This design was run with a modified .lib file in place of the original IHP SG13G2 PDK's. Gate delays, capacitances and power were changed (see the excerpt below), so these are not the results of the original IHP SG13G2. The PDK's .lef, .gds and wire RC files are unchanged.

`config.mk`:
```
export PLATFORM = ihp-sg13g2
export DESIGN_NAME = control_sequencer
export DESIGN_NICKNAME = d
export VERILOG_FILES = /design/src/rtl/control_sequencer.sv
export SDC_FILE = /design/constraint.sdc
export NUM_CORES = 1
export LEC_CHECK = 0
export ABC_AREA = 0
export BUFFER_PORTS_ARGS = -buffer_cell sg13g2_buf_2
export CORE_AREA = 18 18 81 84
export CTS_BUF_LIST = sg13g2_buf_4 sg13g2_buf_8
export CTS_CLUSTER_SIZE = 5
export DETAILED_ROUTE_END_ITERATION = 8
export DIE_AREA = 0 0 99 102
export HOLD_SLACK_MARGIN = 0.12
export LIB_FILES = /design/modified/sg13g2_stdcell_typ_1p20V_25C.lib
export MAX_ROUTING_LAYER = Metal4
export SYNTH_ARGS = -nofsm -noshare
export SYNTH_HDL_FRONTEND = slang
export SYNTH_SLANG_ARGS = --single-unit
```
`constraint.sdc`:
```
create_clock -name clk -period 1.5 [get_ports clk]
set_clock_uncertainty 0.2 [all_clocks]
set_input_delay 0.3 -clock clk [delete_from_list [all_inputs] [get_ports clk]]
set_output_delay 0.3 -clock clk [all_outputs]
set_load 0.02 [all_outputs]
```
`src/rtl/control_sequencer.sv`:
```
// Microcode sequencer: steps fetch/execute T-states and decodes the opcode into bus control strobes.
// Build option: define SEQ_EARLY_END_EN to end each instruction right after its last active step.
module control_sequencer #(
  parameter int NUM_STEPS = 5
) (
  input  logic       clk,
  input  logic       rst,
  input  logic [3:0] opcode,
  input  logic       carry_flag,
  input  logic       zero_flag,
  output logic [2:0] step,
  output logic       hlt,
  output logic       mar_in,
  output logic       ram_in,
  output logic       ram_out,
  output logic       ir_in,
  output logic       ir_out,
  output logic       a_in,
  output logic       a_out,
  output logic       b_in,
  output logic       alu_out,
  output logic       alu_sub,
  output logic       flags_in,
  output logic       out_in,
  output logic       pc_inc,
  output logic       pc_jump,
  output logic       pc_out
);

  localparam logic [3:0] OP_LDA = 4'h1;
  localparam logic [3:0] OP_ADD = 4'h2;
  localparam logic [3:0] OP_SUB = 4'h3;
  localparam logic [3:0] OP_STA = 4'h4;
  localparam logic [3:0] OP_LDI = 4'h5;
  localparam logic [3:0] OP_JMP = 4'h6;
  localparam logic [3:0] OP_JC  = 4'h7;
  localparam logic [3:0] OP_JZ  = 4'h8;
  localparam logic [3:0] OP_OUT = 4'hE;
  localparam logic [3:0] OP_HLT = 4'hF;

  logic [2:0] step_reg, step_next;
  logic       halted_reg, halted_next;
  logic [2:0] last_step;
  logic       hlt_decode;

  assign hlt_decode = (step_reg == 3'd2) && (opcode == OP_HLT);

`ifdef SEQ_EARLY_END_EN
  always_comb begin
    last_step = 3'd2;
    case (opcode)
      OP_LDA, OP_STA: last_step = 3'd3;
      OP_ADD, OP_SUB: last_step = 3'd4;
      default:        last_step = 3'd2;
    endcase
  end
`else
  assign last_step = 3'(NUM_STEPS - 1);
`endif

  always_comb begin
    step_next   = step_reg;
    halted_next = halted_reg;
    if (halted_reg) begin
      step_next = step_reg;
    end else if (hlt_decode) begin
      // Freeze on T2 so the debug step display shows where the halt occurred.
      halted_next = 1'b1;
    end else if (step_reg >= last_step) begin
      step_next = 3'd0;
    end else begin
      step_next = step_reg + 3'd1;
    end
  end

  always_ff @(posedge clk) begin
    if (rst) begin
      step_reg   <= 3'd0;
      halted_reg <= 1'b0;
    end else begin
      step_reg   <= step_next;
      halted_reg <= halted_next;
    end
  end

  assign step = rst ? 3'd0 : step_reg;

  always_comb begin
    hlt      = 1'b0;
    mar_in   = 1'b0;
    ram_in   = 1'b0;
    ram_out  = 1'b0;
    ir_in    = 1'b0;
    ir_out   = 1'b0;
    a_in     = 1'b0;
    a_out    = 1'b0;
    b_in     = 1'b0;
    alu_out  = 1'b0;
    alu_sub  = 1'b0;
    flags_in = 1'b0;
    out_in   = 1'b0;
    pc_inc   = 1'b0;
    pc_jump  = 1'b0;
    pc_out   = 1'b0;
    if (!rst) begin
      if (halted_reg) begin
        hlt = 1'b1;
      end else begin
        case (step_reg)
          3'd0: begin
            pc_out = 1'b1;
            mar_in = 1'b1;
          end
          3'd1: begin
            ram_out = 1'b1;
            ir_in   = 1'b1;
            pc_inc  = 1'b1;
          end
          3'd2: begin
            case (opcode)
              OP_LDA, OP_ADD, OP_SUB, OP_STA: begin
                ir_out = 1'b1;
                mar_in = 1'b1;
              end
              OP_LDI: begin
                ir_out = 1'b1;
                a_in   = 1'b1;
              end
              OP_JMP: begin
                ir_out  = 1'b1;
                pc_jump = 1'b1;
              end
              OP_JC: begin
                ir_out  = carry_flag;
                pc_jump = carry_flag;
              end
              OP_JZ: begin
                ir_out  = zero_flag;
                pc_jump = zero_flag;
              end
              OP_OUT: begin
                a_out  = 1'b1;
                out_in = 1'b1;
              end
              OP_HLT: hlt = 1'b1;
              default: ;
            endcase
          end
          3'd3: begin
            case (opcode)
              OP_LDA: begin
                ram_out = 1'b1;
                a_in    = 1'b1;
              end
              OP_ADD, OP_SUB: begin
                ram_out = 1'b1;
                b_in    = 1'b1;
              end
              OP_STA: begin
                a_out  = 1'b1;
                ram_in = 1'b1;
              end
              default: ;
            endcase
          end
          3'd4: begin
            if (opcode == OP_ADD || opcode == OP_SUB) begin
              alu_out  = 1'b1;
              a_in     = 1'b1;
              flags_in = 1'b1;
              alu_sub  = (opcode == OP_SUB);
            end
          end
          default: ;
        endcase
      end
    end
  end

endmodule

```
`ihp-sg13g2_excerpts/config.mk`:
```
# From ihp-sg13g2/config.mk (excerpt)
# A value set with ?= is a default, which the design's own settings replace.
export DONT_USE_CELLS += \
sg13g2_lgcp_1 \
sg13g2_sighold \
sg13g2_slgcp_1 \
sg13g2_dfrbp_2
export IO_PLACER_V ?= Metal2
export IO_PLACER_H ?= Metal3
export MIN_ROUTING_LAYER    ?= Metal2
export MAX_ROUTING_LAYER    ?= Metal5
```
`ihp-sg13g2_excerpts/tech.lef`:
```
# From ihp-sg13g2/lef/sg13g2_tech.lef (excerpt)
LAYER Metal2
  TYPE ROUTING ;
  DIRECTION VERTICAL ;
  PITCH 0.48 ;
  WIDTH 0.20 ;
END Metal2
LAYER Metal3
  TYPE ROUTING ;
  DIRECTION HORIZONTAL ;
  PITCH 0.42 ;
  WIDTH 0.20 ;
END Metal3
LAYER Metal4
  TYPE ROUTING ;
  DIRECTION VERTICAL ;
  PITCH 0.48 ;
  WIDTH 0.20 ;
END Metal4
LAYER Metal5
  TYPE ROUTING ;
  DIRECTION HORIZONTAL ;
  PITCH 0.42 ;
  WIDTH 0.20 ;
END Metal5
# From ihp-sg13g2/lef/sg13g2_stdcell.lef (excerpt)
SITE CoreSite
  CLASS CORE ;
  SIZE 0.48 BY 3.78 ;
END CoreSite
```
`ihp-sg13g2_excerpts/setRC.tcl`:
```
# From ihp-sg13g2/setRC.tcl (excerpt)
# Resistance in kohm and capacitance in pF, per um of wire. Final timing uses extracted values instead.
set_layer_rc -layer Metal2 -resistance 2.53519E-03 -capacitance 1.69121E-04
set_layer_rc -layer Metal3 -resistance 1.54329E-03 -capacitance 1.82832E-04
set_layer_rc -layer Metal4 -resistance 6.31424E-04 -capacitance 1.66454E-04
set_layer_rc -layer Metal5 -resistance 6.84051E-04 -capacitance 8.57431E-05
set_wire_rc -signal -resistance 2.07259E-03 -capacitance 1.73072E-04
set_wire_rc -clock -resistance 2.48603E-03 -capacitance 1.44812E-04
```
`ihp-sg13g2_excerpts/modified/cells.lib`:
```
/* Modified .lib (not the original IHP SG13G2 values) */
/* An excerpt, not the whole library; the values are the modified ones that the flow read. Cells:
   for some kinds of gate, the type with the most instances after synthesis (run 1). It also covers
   part of the worst setup path after synthesis (run 1). Delay tables are given for some arcs of
   that path, cut to the rows and columns near its slews and loads. Further tables are examples,
   with their first few index points only. Everything else is left out. */
/* /design/modified/sg13g2_stdcell_typ_1p20V_25C.lib (modified) */
library (sg13g2_stdcell_typ_1p20V_25C) {
  delay_model : table_lookup;
  capacitive_load_unit (1,pf);
  leakage_power_unit : "1pW";
  time_unit : "1ns";
  voltage_unit : "1V";
  nom_voltage : 1.2;
  power_lut_template (POWER_7x7ds1) {
    variable_1 : input_transition_time;
    variable_2 : total_output_net_capacitance;
  }
  lu_table_template (TIMING_DELAY_7x7ds1) {
    variable_1 : input_net_transition;
    variable_2 : total_output_net_capacitance;
  }
  power_lut_template (passive_POWER_7x1ds1) {
    variable_1 : input_transition_time;
  }
  cell (sg13g2_a21oi_1) {
    area : 9.072;
    cell_leakage_power : 202.624;
    pin (Y) {
      direction : "output";
      function : "!((A1*A2)+B1)";
      timing () {
        related_pin : "A1";
        timing_sense : negative_unate;
        timing_type : combinational;
        cell_rise (TIMING_DELAY_7x7ds1) {
          index_1 ("0.0186, 0.0966, 0.174");
          index_2 ("0.001, 0.0234");
          values ( \
            "0.0431574, 0.164407", \
            "0.066836, 0.194269", \
            "0.0797977, 0.219376" \
          );
        }
      }
      internal_power () {
        related_pin : "B1";
        rise_power (POWER_7x7ds1) {
          index_1 ("0.0186, 0.0966, 0.174");
          index_2 ("0.001, 0.0234");
          values ( \
            "0.00297645, 0.00357032", \
            "0.00289756, 0.00324001", \
            "0.00310195, 0.00313841" \
          );
        }
      }
    }
    pin (A1) {
      direction : "input";
      capacitance : 0.00304406;
    }
    pin (A2) {
      direction : "input";
      capacitance : 0.00307998;
    }
    pin (B1) {
      direction : "input";
      capacitance : 0.00290707;
    }
  }
  cell (sg13g2_and2_1) {
    area : 9.072;
    cell_leakage_power : 144.491;
    pin (X) {
      direction : "output";
      function : "(A*B)";
      timing () {
        related_pin : "B";
        timing_sense : positive_unate;
        timing_type : combinational;
        cell_rise (TIMING_DELAY_7x7ds1) {
          index_1 ("0.3294, 0.6408");
          index_2 ("0.001, 0.0234");
          values ( \
            "0.228363, 0.337661", \
            "0.290394, 0.411219" \
          );
        }
      }
    }
    pin (A) {
      direction : "input";
      capacitance : 0.00310192;
    }
    pin (B) {
      direction : "input";
      capacitance : 0.00309407;
    }
  }
  cell (sg13g2_buf_1) {
    area : 7.2576;
    cell_leakage_power : 170.991;
    pin (X) {
      direction : "output";
      function : "A";
      timing () {
        related_pin : "A";
        timing_sense : positive_unate;
        timing_type : combinational;
        cell_rise (TIMING_DELAY_7x7ds1) {
          index_1 ("0.0186, 0.0966");
          index_2 ("0.001, 0.0234, 0.039");
          values ( \
            "0.0437368, 0.101477, 0.139824", \
            "0.0730174, 0.131321, 0.16973" \
          );
        }
      }
    }
    pin (A) {
      direction : "input";
      capacitance : 0.00255763;
    }
  }
  cell (sg13g2_dfrbpq_1) {
    area : 48.9888;
    cell_leakage_power : 760.669;
    pin (Q) {
      direction : "output";
      function : "IQ";
      timing () {
        related_pin : "CLK";
        timing_sense : non_unate;
        timing_type : rising_edge;
        cell_rise (TIMING_DELAY_7x7ds1) {
          index_1 ("0.0186, 0.0966, 0.174");
          index_2 ("0.001, 0.0234, 0.039");
          values ( \
            "0.156312, 0.221556, 0.264872", \
            "0.193883, 0.259702, 0.303134", \
            "0.219552, 0.28525, 0.328671" \
          );
        }
      }
    }
    pin (CLK) {
      direction : "input";
      capacitance : 0.00252041;
      internal_power () {
        rise_power (passive_POWER_7x1ds1) {
          index_1 ("0.0186, 0.0966, 0.174");
          values ( \
            "0.0140294, 0.0135388, 0.0135724" \
          );
        }
      }
    }
    pin (D) {
      direction : "input";
      capacitance : 0.00129185;
    }
    pin (RESET_B) {
      direction : "input";
      capacitance : 0.00462886;
    }
    ff (IQ,IQN) {
      clear : "RESET_B'";
      clocked_on : "CLK";
      next_state : "D";
    }
  }
  cell (sg13g2_inv_1) {
    area : 5.4432;
    cell_leakage_power : 116.556;
    pin (Y) {
      direction : "output";
      function : "!(A)";
      timing () {
        related_pin : "A";
        timing_sense : negative_unate;
        timing_type : combinational;
        cell_rise (TIMING_DELAY_7x7ds1) {
          index_1 ("0.0186, 0.0966, 0.174");
          index_2 ("0.001, 0.0234");
          values ( \
            "0.0273511, 0.112913", \
            "0.0529784, 0.169414", \
            "0.0657809, 0.21417" \
          );
        }
      }
    }
    pin (A) {
      direction : "input";
      capacitance : 0.00326889;
    }
  }
  cell (sg13g2_mux2_1) {
    area : 18.144;
    cell_leakage_power : 266.046;
    pin (X) {
      direction : "output";
      function : "(!S*A0)+(S*A1)";
      timing () {
        related_pin : "A0";
        timing_sense : positive_unate;
        timing_type : combinational;
        cell_rise (TIMING_DELAY_7x7ds1) {
          index_1 ("0.0186, 0.0966");
          index_2 ("0.001, 0.0234, 0.039");
          values ( \
            "0.0972031, 0.184091, 0.238706", \
            "0.140898, 0.228195, 0.282929" \
          );
        }
      }
    }
    pin (A0) {
      direction : "input";
      capacitance : 0.00316983;
    }
    pin (A1) {
      direction : "input";
      capacitance : 0.00328846;
    }
    pin (S) {
      direction : "input";
      capacitance : 0.00575735;
    }
  }
  cell (sg13g2_nand2_1) {
    area : 7.2576;
    cell_leakage_power : 127.556;
    pin (Y) {
      direction : "output";
      function : "!(A*B)";
      timing () {
        related_pin : "A";
        timing_sense : negative_unate;
        timing_type : combinational;
        cell_rise (TIMING_DELAY_7x7ds1) {
          index_1 ("0.0186, 0.0966, 0.174");
          index_2 ("0.001, 0.0234, 0.039");
          values ( \
            "0.0256713, 0.0981521, 0.147008", \
            "0.0493873, 0.14635, 0.196949", \
            "0.0612226, 0.184538, 0.24118" \
          );
        }
      }
    }
    pin (A) {
      direction : "input";
      capacitance : 0.00300137;
    }
    pin (B) {
      direction : "input";
      capacitance : 0.00309724;
    }
  }
  cell (sg13g2_nor2_1) {
    area : 7.2576;
    cell_leakage_power : 122.727;
    pin (Y) {
      direction : "output";
      function : "!(A+B)";
      internal_power () {
        related_pin : "B";
        rise_power (POWER_7x7ds1) {
          index_1 ("0.0186, 0.0966");
          index_2 ("0.001, 0.0234, 0.039");
          values ( \
            "0.00326349, 0.00387389, 0.00387755", \
            "0.00314161, 0.00350383, 0.00355572" \
          );
        }
      }
    }
    pin (A) {
      direction : "input";
      capacitance : 0.00294946;
    }
    pin (B) {
      direction : "input";
      capacitance : 0.00283149;
    }
  }
  cell (sg13g2_nor4_2) {
    area : 21.7728;
    pin (Y) {
      direction : "output";
      function : "!(A+B+C+D)";
      timing () {
        related_pin : "D";
        timing_sense : negative_unate;
        timing_type : combinational;
        cell_rise (TIMING_DELAY_7x7ds1) {
          index_1 ("0.0186, 0.0966, 0.174");
          index_2 ("0.001, 0.0468");
          values ( \
            "0.0753417, 0.411296", \
            "0.10471, 0.442293", \
            "0.126336, 0.475332" \
          );
        }
      }
    }
    pin (A) {
      direction : "input";
      capacitance : 0.00558611;
    }
    pin (B) {
      direction : "input";
      capacitance : 0.00554565;
    }
    pin (C) {
      direction : "input";
      capacitance : 0.0055019;
    }
    pin (D) {
      direction : "input";
      capacitance : 0.00536795;
    }
  }
  cell (sg13g2_o21ai_1) {
    area : 9.072;
    cell_leakage_power : 186.161;
    pin (Y) {
      direction : "output";
      function : "!((A1+A2)*B1)";
      timing () {
        related_pin : "A1";
        timing_sense : negative_unate;
        timing_type : combinational;
        cell_rise (TIMING_DELAY_7x7ds1) {
          index_1 ("0.0186, 0.0966");
          index_2 ("0.001, 0.0234");
          values ( \
            "0.0675099, 0.225863", \
            "0.0963018, 0.258592" \
          );
        }
      }
    }
    pin (A1) {
      direction : "input";
      capacitance : 0.00273096;
    }
    pin (A2) {
      direction : "input";
      capacitance : 0.00270589;
    }
    pin (B1) {
      direction : "input";
      capacitance : 0.0025998;
    }
  }
  cell (sg13g2_or2_1) {
    area : 9.072;
    cell_leakage_power : 119.491;
    pin (X) {
      direction : "output";
      function : "(A+B)";
    }
    pin (A) {
      direction : "input";
      capacitance : 0.001975;
    }
    pin (B) {
      direction : "input";
      capacitance : 0.0018377;
    }
  }
  cell (sg13g2_or4_1) {
    area : 14.5152;
    pin (X) {
      direction : "output";
      function : "(A+B+C+D)";
      timing () {
        related_pin : "A";
        timing_sense : positive_unate;
        timing_type : combinational;
        cell_fall (TIMING_DELAY_7x7ds1) {
          index_1 ("0.0186, 0.0966, 0.174");
          index_2 ("0.001, 0.0234, 0.039");
          values ( \
            "0.294393, 0.431801, 0.496681", \
            "0.335766, 0.47314, 0.539156", \
            "0.36561, 0.503974, 0.569434" \
          );
        }
      }
    }
    pin (A) {
      direction : "input";
      capacitance : 0.00207028;
    }
    pin (B) {
      direction : "input";
      capacitance : 0.00199772;
    }
    pin (C) {
      direction : "input";
      capacitance : 0.00197151;
    }
    pin (D) {
      direction : "input";
      capacitance : 0.00190583;
    }
  }
  cell (sg13g2_tiehi) {
    area : 7.2576;
    cell_leakage_power : 72.5826;
    pin (L_HI) {
      direction : "output";
      function : "1";
    }
  }
  cell (sg13g2_xor2_1) {
    area : 14.5152;
    cell_leakage_power : 395.508;
    pin (X) {
      direction : "output";
      function : "(A^B)";
      timing () {
        related_pin : "A";
        timing_sense : non_unate;
        timing_type : combinational;
        cell_rise (TIMING_DELAY_7x7ds1) {
          index_1 ("0.0186, 0.0966");
          index_2 ("0.001, 0.0234");
          values ( \
            "0.0816294, 0.265027", \
            "0.121402, 0.311036" \
          );
        }
      }
    }
    pin (A) {
      direction : "input";
      capacitance : 0.00603253;
    }
    pin (B) {
      direction : "input";
      capacitance : 0.00539239;
    }
  }
}
```
# results with the modified .lib
Yosys cells after proc, flatten, opt, wreduce, memory -nomap -nowiden
Index checks and enable logic that the tools add are counted.
{"block": "word_totals", "ramBits": 0, "mem_count": 0, "register_bits": 4, "input_bits": 8, "wordCells": 86, "latchBits": 0, "rom_bits": 0, "output_inout_bits": 19}
{"block": "op_classes", "add_sub_neg": 1, "div": 0, "shift": 0, "reduce_logical": 8, "n_mul": 0, "mux": 58, "n_eq_ne": 14, "n_bitwise": 2, "n_lt_le_gt_ge": 1}
{"op": "$mux 1", "count": 50}
{"op": "$eq 4x3->1 const B", "count": 4}
{"op": "$eq 4x4->1 const B", "count": 3}
{"op": "$pmux 1 s3", "count": 3}
{"op": "$eq 4x2->1 const B", "count": 2}
{"op": "$eq 3x2->1 const B", "count": 2}
{"op": "$mux 3", "count": 2}
{"op": "$pmux 1 s2", "count": 3}
{"op": "$reduce_or 6->1", "count": 1}
{"op": "$eq 4x1->1 const B", "count": 1}
{"op": "$reduce_or 4->1", "count": 1}
{"op": "$add 3x1->3 const B", "count": 1}
{"op": "$eq 3x1->1 const B", "count": 1}
{"op": "$eq 3x3->1 const B", "count": 1}
{"op": "$ge 3x3->1 const B", "count": 1}
{"op": "$logic_not 3->1", "count": 1}
{"op": "$reduce_or 3->1", "count": 1}
{"op": "$not 1->1", "count": 2}
{"op": "$reduce_and 2->1", "count": 1}
{"op": "$reduce_or 2->1", "count": 1}
{"op": "$logic_and 1x1->1", "count": 1}
{"op": "$logic_or 1x1->1", "count": 1}

Logic depth before layout (Yosys ltp)
Gate-level depths: netlist (run 1).
{"block": "depth", "depth_word": 6, "depth_mapped": 4, "ltp_nobuf": 3}

Least setup slack after synthesis (run 1)
No wires, ideal clock.
{"block": "synth_timing", "path_type": "input to output", "start": "input rst", "end": "output alu_sub", "slack_ps": -238, "n_path_buf": 0, "path_stages": 3, "arrival_ps": 1238, "t_required_ps": 1000, "path_cell_list": "or4_1 -> nor4_2 -> and2_1"}
{"block": "synth_via", "elab_chain_len": 1}
{"element": "from (decl)", "line_no": "7", "source": "input logic rst,"}
{"element": "$mux 1", "line_no": "105", "source": "if (!rst) begin"}
{"element": "to (decl)", "line_no": "22", "source": "output logic alu_sub,"}
No other way between the ends.

Worst setup path after layout (run 1)
Same ends and word-level chain as after synthesis.

Cells and area after synthesis (run 1), for the excerpt's cell types
{"lib_cell": "nor2_1", "count": 8, "total_area_um2": 58.1}
{"lib_cell": "a21oi_1", "count": 7, "total_area_um2": 63.5}
{"lib_cell": "nand2_1", "count": 6, "total_area_um2": 43.5}
{"lib_cell": "dfrbpq_1", "count": 4, "total_area_um2": 196.0}
{"lib_cell": "inv_1", "count": 4, "total_area_um2": 21.8}
{"lib_cell": "and2_1", "count": 3, "total_area_um2": 27.2}
{"lib_cell": "o21ai_1", "count": 3, "total_area_um2": 27.2}
{"lib_cell": "mux2_1", "count": 2, "total_area_um2": 36.3}
{"lib_cell": "or2_1", "count": 2, "total_area_um2": 18.1}
{"lib_cell": "buf_1", "count": 2, "total_area_um2": 14.5}
{"lib_cell": "nor4_2", "count": 1, "total_area_um2": 21.8}
{"lib_cell": "or4_1", "count": 1, "total_area_um2": 14.5}
{"lib_cell": "xor2_1", "count": 1, "total_area_um2": 14.5}
{"lib_cell": "tiehi", "count": 1, "total_area_um2": 7.3}
{"lib_cell": "types not in the excerpt (11)", "count": 26, "total_area_um2": 273.9}
{"lib_cell": "all cells", "count": 71, "total_area_um2": 838.2}

Slew, load and delay along the worst setup path after synthesis (run 1)
No wires, ideal clock.
{"block": "synth_launch", "path_type": "input to output", "input_arrival_ns": 0.3000}
{"lib_cell": "or4_1", "pins": "A -> X", "edges": "fall -> fall", "in_slew_ns": 0.0000, "load_cap_pF": 0.0052, "arc_delay_ns": 0.3102, "t_out_ns": 0.6102}
{"lib_cell": "nor4_2", "pins": "D -> Y", "edges": "fall -> rise", "in_slew_ns": 0.0775, "load_cap_pF": 0.0285, "arc_delay_ns": 0.2998, "t_out_ns": 0.9100}
{"lib_cell": "and2_1", "pins": "B -> X", "edges": "rise -> rise", "in_slew_ns": 0.3593, "load_cap_pF": 0.0200, "arc_delay_ns": 0.3280, "t_out_ns": 1.2380}
{"block": "synth_capture", "arrival_ns": 1.2380, "t_required_ns": 1.0000, "slack_ns": -0.2380}

# results with the modified .lib
==> impl_metrics.yaml, run 1 <==
status:
  outcome: "finished with violations"
  violations: "setup timing"
timing:
  rsz0062_at_grt: "yes"
  period_minus_slack_ns: 1.59
  finalCritPeriodShare_pct: 106
  hold_ws_ns: 0.196
  drv_slew: 0
  final_hold_viol_count: 0
  setup_ws_ns: -0.0937
  fmax_ghz: 0.627
  max_slew_margin_pct: 92.2
  fin_tns_setup_ns: -0.606
  drv_fanout: 0
  setup_viol: 12
  worstMarginPinSlew_ns: 0.196
setup_path:
  crit_type: "input pin to primary output"
  cp-end-kind: "primary output"
  timing.rr.end: "halted_reg"
  rr_worst_depth: 5
  r2r-start: "step_reg[1]"
  crit_slowest_cell: "or4_1"
  crit_fanout: 2
  worstPathCellList: "buf_16 -> or4_1 -> nor4_2 -> and2_1 -> buf_2"
  cp_data_required_time_ns: 1.00
  r2r_setup_slack_ns: 0.44
  max_stage_delay_ns: 0.33
  critPathArrivalTime_ns: 1.09
  critPathLaunchType: "input pin"
grt:
  grt_pass1_vias: 718
  grt_overflow: 0
  grt_first_pass_wirelength_um: 4350
  grt_max_degree: 9
  antenna_found_initial: 0
  grt_use_total_pct: 5.46
synth:
  synth_area_um2: 838
  synth_cells: 71
  synth.top_cell.area_share_pct: 23.4
  synth_simple_gate_area_share_pct: 51.7
  ys.warnings.count: 1
  yosysUniqueCellTypes: 25
  yosys.area.top_type: "dfrbpq_1"
  synth_compound_area_share_pct: 13.6
  yosys_most_used_dff: "dfrbpq_1"
  ys_seq_area_share_pct: 23.4
  syn_area_per_cell_um2: 11.8
  ys_seq_elements: 4
  netlist_top_cells_area: "dfrbpq_1 (23%), a21oi_1 (7.6%), nor2_1 (6.9%)"
  synth-xor-area-share_pct: 1.73
  synthMuxAreaShare_pct: 4.33
  synth_comb_area_leader: "simple AND/OR/NAND/NOR gates"
cells_and_area:
  final_cells: 133
  synthToLayoutAreaGrowth_pct: 92.2
  n_antenna_cell: 0
  post-route-util_pct: 40.2
  largest_reg_flops: 3
  drive_gt1_share_pct: 44.4
  final_nets: 143
cts:
  postCtsHoldBufs: 0
  root_buffer: "buf_4"
  cts_made_buffers: 3
  cts.path.max_buffers: 2
  clkLatencyLatePin_ns: 0.14
  tritoncts: "built"
  htreeDepth: 1
  cts_num_sinks: 4
  clk_pin_slew_ns: 0.02
power:
  power.total_uw: 479
  total_leakage_power_uw: 0.203
  irDropWorstVdd_v: 0.00292
  power.density_nw_per_um2: 297
floorplanning:
  fp-row-count: 17
  die-area_um2: 10100
  fp.dieW_um: 99
  tap_cells: 0
  start_util_pct: 20.9
  die_y_um: 102
  ioPinCount: 27
  core-area_um2: 4010
detailed_routing:
  drc: 0
  routed_wl_um: 2790
  detail-route-antenna-nets: 0
  wl_metal4_um: 17
  first_pass_iters: 4
  first_iter_violations: 56
  drt-metal2-wl_um: 1530
  viasPerCell: 5.02
  wl_metal3_um: 1250
  num_vias: 667
  routedWlPerCell_um: 21.0
worst_hold_path:
  hold_end: "step_reg[2]"
  hold_depth: 2
  hold_start: "step_reg[2]"
  hold_class: "flip-flop to flip-flop"
placement:
  hpwl_um: 2190
  io_buffer_count: 26
  gp_congestion: 0.698
  dp.cells: 119
job:
  cap_violations: 0
cells in the mapped netlist, drive strengths merged (2+ instances only):
library cell,count
and2,3
nand4,2
inv,4
nand3,2
a21oi,7
nand2b,3
mux2,2
nor4,4
nand2,6
nand3b,3
or2,2
nor3,2
o21ai,3
nor2,8
nor2b,6
buf,2
and3,2
dfrbpq,4
worst max path at each step:
stage | cells after the start | slack, ns | from | endpoint
after floorplan | 3 | -0.24 | rst | alu_sub
after detailed placement | 5 | -0.12 | rst | alu_sub
after CTS | 5 | -0.10 | rst | alu_sub
after global placement | 5 | -0.11 | opcode[3] | alu_sub
final | 5 | -0.09 | rst | alu_sub
after global routing | 5 | -0.18 | rst | alu_sub
final cells by class:
cell class | count | area, µm²
repair buffers | 58 | 646
tie cells | 4 | 29.0
flip-flops and latches | 4 | 200
multi-input cells | 60 | 670
clock buffers | 3 | 43.5
inverters | 4 | 23.6
fillers | 285 | 2400
where the power goes:
group / total, µW / switching, µW / internal (µW)
clock network: 117 / 31.3 / 85.7
logic: 161 / 66.4 / 94.6
registers: 201 / 5.51 / 195
total: 479 / 103 / 376
cells by family after synthesis:
kind of cell	after synthesis
AND/OR/NAND/NOR	45
AO/OA/AOI/OAI	12
buffers and inverters	6
flip-flops	4
multiplexers	2
XOR/XNOR	1
other	1
cells in the final DEF, fill, tap and decap left out:
cell type	count
inv_1	3
dfrbpq_1	2
nor3_2	2
buf_2	31
nand2_1	4
nand2_2	2
and3_1	2
nor2b_1	4
or2_1	2
o21ai_1	3
xor2_1	1
or4_1	1
nor2_1	4
tiehi	4
nand3_1	2
nand4_1	2
buf_8	2
nand2b_1	3
a22oi_1	1
dfrbpq_2	2
buf_4	6
nor4_2	3
nand3b_1	3
a21o_1	1
a21oi_1	6
and4_1	1
buf_16	3
nor2_2	4
a21oi_2	1
nor2b_2	2
and2_1	3
inv_2	1
buf_1	19
nor4_1	1
mux2_1	2
worst max-delay path: cells and delay by family:
kind	cells	cell delay, ns
buf+inv	2	0.14
simple gates	3	0.65
stage by stage:
step	area, µm²	setup WS (ns)
after floorplan	882	-0.238
after detailed placement	1260	-0.116
after CTS	1440	-0.103
after global routing	1610	-0.180
final	1610	-0.0937
after global placement	1260	-0.111
metal layers:
metal	part of all wire, %	up-vias	track usage, %
Metal1	-	374	-
Metal2	55	287	10.1
Metal3	45	6	6.09
Metal4	0.61	0	0
Metal5	0	-	-
what timing repair did:
| item | 4_1_cts | 5_1_grt |
|---|---|---|
| pin swaps | 6 | 6 |
| resized for setup | 14 | 18 |
| setup endpoints to repair | 13 | 16 |
| setup buffers | 5 | 6 |
(Power assumes the default switching activity.)
==> run 2, diff against run 1 <==
--- a/config.mk
+++ b/config.mk
@@ -15,6 +15,7 @@
 export HOLD_SLACK_MARGIN = 0.12
 export LIB_FILES = /design/modified/sg13g2_stdcell_typ_1p20V_25C.lib
 export MAX_ROUTING_LAYER = Metal4
+export PLACE_DENSITY_LB_ADDON = 0.25
 export SYNTH_ARGS = -nofsm -noshare
 export SYNTH_HDL_FRONTEND = slang
 export SYNTH_SLANG_ARGS = --single-unit
# results with the modified .lib
==> run 2 against run 1 <==
The flow still finishes with violations (setup timing). Final area fell by 4.3%. Critical path depth did not move. Count of clock-buffer cells in the layout did not move.
==> impl_metrics.yaml, run 2 (same netlist as run 1, synthesis figures left out) <==
cts:
  tritoncts: "built"
  clk_pin_slew_ns: 0.02
  cts_num_sinks: 4
  cts.path.max_buffers: 2
  cts_made_buffers: 3
  clkLatencyLatePin_ns: 0.13
  htreeDepth: 1
  root_buffer: "buf_4"
setup_path:
  crit_fanout: 2
  cp_data_required_time_ns: 1.00
  crit_type: "input pin to primary output"
  rr_worst_depth: 4
  r2r_setup_slack_ns: 0.43
  critPathLaunchType: "input pin"
  critPathArrivalTime_ns: 1.09
  cp-end-kind: "primary output"
placement:
  dp.cells: 121
  hpwl_um: 2180
  io_buffer_count: 26
  gp_congestion: 0.582
cells_and_area:
  final_cells: 127
  final_common_cell: "buf_2"
  drive_gt1_share_pct: 37.8
  seqCellArea_um2: 200
  n_antenna_cell: 0
  fillCellCount: 282
  synthToLayoutAreaGrowth_pct: 84.0
  largest_reg_flops: 3
  final_nets: 137
  multiInputGateArea_um2: 660
  post-route-util_pct: 38.5
  final_cell_mix: "buf_2 (26), buf_1 (20), nor2_1 (6)"
timing:
  drv_slew: 0
  setup_viol: 4
  max_slew_margin_pct: 93.2
  setup_ws_ns: -0.0923
  fin_tns_setup_ns: -0.258
  period_minus_slack_ns: 1.59
  finalCritPeriodShare_pct: 106
  worstMarginPinSlew_ns: 0.171
  final_hold_viol_count: 0
  fmax_ghz: 0.628
  rsz0062_at_grt: "yes"
  drv_fanout: 0
floorplanning:
  ioPinCount: 27
  start_util_pct: 20.9
  die-area_um2: 10100
  core-area_um2: 4010
  die_y_um: 102
  fp-row-count: 17
  fp.dieW_um: 99
  tap_cells: 0
detailed_routing:
  first_iter_violations: 24
  routed_wl_um: 2670
  viasPerCell: 5.05
  first_pass_iters: 2
  detail-route-antenna-nets: 0
  drc: 0
  routedWlPerCell_um: 21.0
  num_vias: 641
status:
  violations: "setup timing"
  outcome: "finished with violations"
power:
  power.total_uw: 466
  power.density_nw_per_um2: 302
  total_leakage_power_uw: 0.208
  irDropWorstVdd_v: 0.00182
grt:
  grt_use_total_pct: 5.04
  grt_overflow: 0
  grt_pass1_vias: 694
  grt_max_degree: 9
  antenna_found_initial: 0
  grt_first_pass_wirelength_um: 4210
job:
  cap_violations: 0
worst_hold_path:
  hold_depth: 2
  hold_class: "flip-flop to flip-flop"
[run 2: repair_timing]
item	4_1_cts	5_1_grt
endpoints found under the setup margin	14	15
hold buffers	0	0
pin swaps	6	7
setup buffers	2	1
resized for setup	11	12
[run 2: critical path, stage by stage]
cell    delay, ns
buf_16       0.05
or4_1        0.33
nor4_2       0.14
and2_1       0.18
buf_2        0.09
[run 2: final cells by class]
cell class	instances	area share (%)
multi-input combinational	60	42.8
timing repair buffer	52	38.1
sequential	4	12.9
clock buffer	3	2.82
tie	4	1.88
inverter	4	1.41
[run 2: where the power goes]
group	switching (µW)	internal, µW
logic	63.8	88.0
registers	5.22	195
clock network	28.0	85.6
[run 2: path summary, 6_finish.rpt]
path / endpoint / start
hold / removal: step_reg[2] / step_reg[2]
hold reg to reg: step_reg[2] / step_reg[2]
setup / recovery: alu_sub / rst
setup reg to reg: halted_reg / step_reg[2]
[run 2: stage by stage]
step	hold WS [ns]	instance area (µm²)	worst slack, ns
CTS	0.183	1450	-0.0996
global placement	0.181	1270	-0.120
floorplan	0.113	882	-0.238
global route	0.207	1540	-0.126
finish	0.176	1540	-0.0923
detailed placement	0.167	1270	-0.117
[run 2: metal layers]
layer   wire (µm)  global-route usage [%]
Metal2       1660                    9.97
Metal3       1010                    5.13
Metal4          0                       0
Metal5          0                       -
==> run 3, diff against run 2 <==
--- a/config.mk
+++ b/config.mk
@@ -6,12 +6,13 @@
 export NUM_CORES = 1
 export LEC_CHECK = 0
 export ABC_AREA = 0
-export BUFFER_PORTS_ARGS = -buffer_cell sg13g2_buf_2
+export ABC_CLOCK_PERIOD_IN_PS = 1500
 export CORE_AREA = 18 18 81 84
 export CTS_BUF_LIST = sg13g2_buf_4 sg13g2_buf_8
 export CTS_CLUSTER_SIZE = 5
 export DETAILED_ROUTE_END_ITERATION = 8
 export DIE_AREA = 0 0 99 102
+export DONT_BUFFER_PORTS = 1
 export HOLD_SLACK_MARGIN = 0.12
 export LIB_FILES = /design/modified/sg13g2_stdcell_typ_1p20V_25C.lib
 export MAX_ROUTING_LAYER = Metal4
# results with the modified .lib
==> run 3 against run 2 <==
The flow still finishes with violations (setup timing). Cell count is 18% lower. Global-route usage is 0.43 points lower. Clock power hardly changed. Largest cell class unchanged. Largest power group unchanged.
==> impl_metrics.yaml, run 3 (same netlist as run 1, synthesis figures left out) <==
cells_and_area:
  synthToLayoutAreaGrowth_pct: 41.6
  multiInputGateArea_um2: 637
  n_antenna_cell: 0
  post-route-util_pct: 29.6
  fillCellCount: 296
  final_cell_mix: "buf_1 (16), buf_2 (11), nor2_1 (8)"
  drive_gt1_share_pct: 23.1
  seqCellArea_um2: 200
  final_common_cell: "buf_1"
  final_nets: 114
  largest_reg_flops: 3
  final_area_um2: 1190
detailed_routing:
  first_iter_violations: 22
  drt-metal2-wl_um: 1470
  drc: 0
  wl_metal4_um: 0
  detail-route-antenna-nets: 0
  routedWlPerCell_um: 22.8
  viasPerCell: 5.57
  wl_metal3_um: 900
  first_pass_iters: 3
  routed_wl_um: 2370
  num_vias: 579
cts:
  clk_pin_slew_ns: 0.02
  tritoncts: "built"
  cts.path.max_buffers: 2
  cts_made_buffers: 3
  clkLatencyLatePin_ns: 0.13
  root_buffer: "buf_4"
  htreeDepth: 1
  cts_num_sinks: 4
status:
  violations: "setup timing"
  outcome: "finished with violations"
setup_path:
  timing.rr.end: "step_reg[0]"
  crit_type: "input pin to primary output"
  critPathArrivalTime_ns: 1.04
  r2r_setup_slack_ns: 0.43
  crit_fanout: 8
  crit_slowest_cell: "or4_1"
  cp-end-kind: "primary output"
  critPathLaunchType: "input pin"
  r2r-start: "step_reg[0]"
  rr_worst_depth: 3
  max_stage_delay_ns: 0.32
  worstPathCellList: "or4_1 -> nor4_2 -> and2_1 -> buf_2"
  cp_data_required_time_ns: 1.00
timing:
  hold_ws_ns: 0.165
  setup_viol: 2
  drv_slew: 0
  rsz0062_at_grt: "yes"
  setup_ws_ns: -0.0360
  period_minus_slack_ns: 1.54
  worstMarginPinSlew_ns: 0.303
  drv_fanout: 0
  max_slew_margin_pct: 87.9
  final_hold_viol_count: 0
  fmax_ghz: 0.651
  finalCritPeriodShare_pct: 102
placement:
  dpl_cell_area_um2: 1070
  io_buffer_count: 0
  dp_slack_ns: -0.0620
  gp_congestion: 0.569
  hpwl_um: 1870
power:
  power.density_nw_per_um2: 345
  p_comb_share_pct: 23.8
  irDropWorstVdd_v: 0.00151
  power.internal_uw: 331
  switchingPower_uw: 78.3
  switching_share_pct: 19.1
  clockPowerShare_pct: 27.5
  power.total_uw: 410
  power_frac_seq_pct: 48.7
  total_leakage_power_uw: 0.226
grt:
  grt_overflow: 0
  antenna_found_initial: 0
  grt_first_pass_wirelength_um: 3710
  grt_pass1_vias: 597
  grt_max_degree: 11
  grt_use_total_pct: 4.61
floorplanning:
  fp.dieW_um: 99
  start_util_pct: 20.9
  ioPinCount: 27
  core-area_um2: 4010
  die-area_um2: 10100
  tap_cells: 0
  fp-row-count: 17
  die_y_um: 102
job:
  cap_violations: 0
worst_hold_path:
  hold_class: "input pin to flip-flop"
  hold_end: "halted_reg"
  hold_depth: 3
  hold_start: "opcode[3]"
-- run 3: cell type report --
| type | instances | area share, % |
|---|---|---|
| inverter | 4 | 1.83 |
| multi-input combinational | 60 | 53.7 |
| sequential | 4 | 16.8 |
| tie | 4 | 2.45 |
| clock buffer | 3 | 3.67 |
| timing repair buffer | 29 | 21.6 |
-- run 3: per-layer routing --
| metal | up-vias | global-route usage [%] | share of wire (%) |
|---|---|---|---|
| Metal5 | - | - | 0 |
| Metal4 | 0 | 0 | 0 |
| Metal1 | 318 | - | - |
| Metal2 | 261 | 9.31 | 62 |
| Metal3 | 0 | 4.53 | 38 |
-- run 3: timing repair --
action	CTS	global route
setup endpoints to repair	6	12
pin swaps	3	4
hold buffers	1	0
resized for setup	2	6
endpoints found under the hold margin	3	0
setup buffers	0	5
-- run 3: stage by stage --
step           cells  setup TNS [ns]
4_1_cts           99         -0.0620
5_1_grt          104          -0.503
6_report         104         -0.0563
2_1_floorplan     74          -0.536
3_5_place_dp      95         -0.0942
3_3_place_gp      95         -0.0724
-- run 3: power by group through the flow --
stage               clock, µW  combinational [µW]  sequential, µW
floorplan                   0                63.6             201
global route              122                 107             201
CTS                       114                93.0             198
detailed placement          0                89.3             199
finish                    113                97.4             200
global placement            0                88.7             200
-- run 3: critical path: cells and delay by family --
family	cells	cell delay, ns
buffers and inverters	1	0.09
AND/OR/NAND/NOR	3	0.64
-- run 3: worst max path at each step --
stage,end,slack [ns],depth (start not counted),startpoint
after global routing,alu_sub,-0.1,4,rst
after CTS,alu_sub,-0.06,4,rst
after detailed placement,alu_sub,-0.06,4,rst
after floorplan,alu_sub,-0.24,3,rst
after global placement,alu_sub,-0.05,4,rst
final,alu_sub,-0.04,4,rst
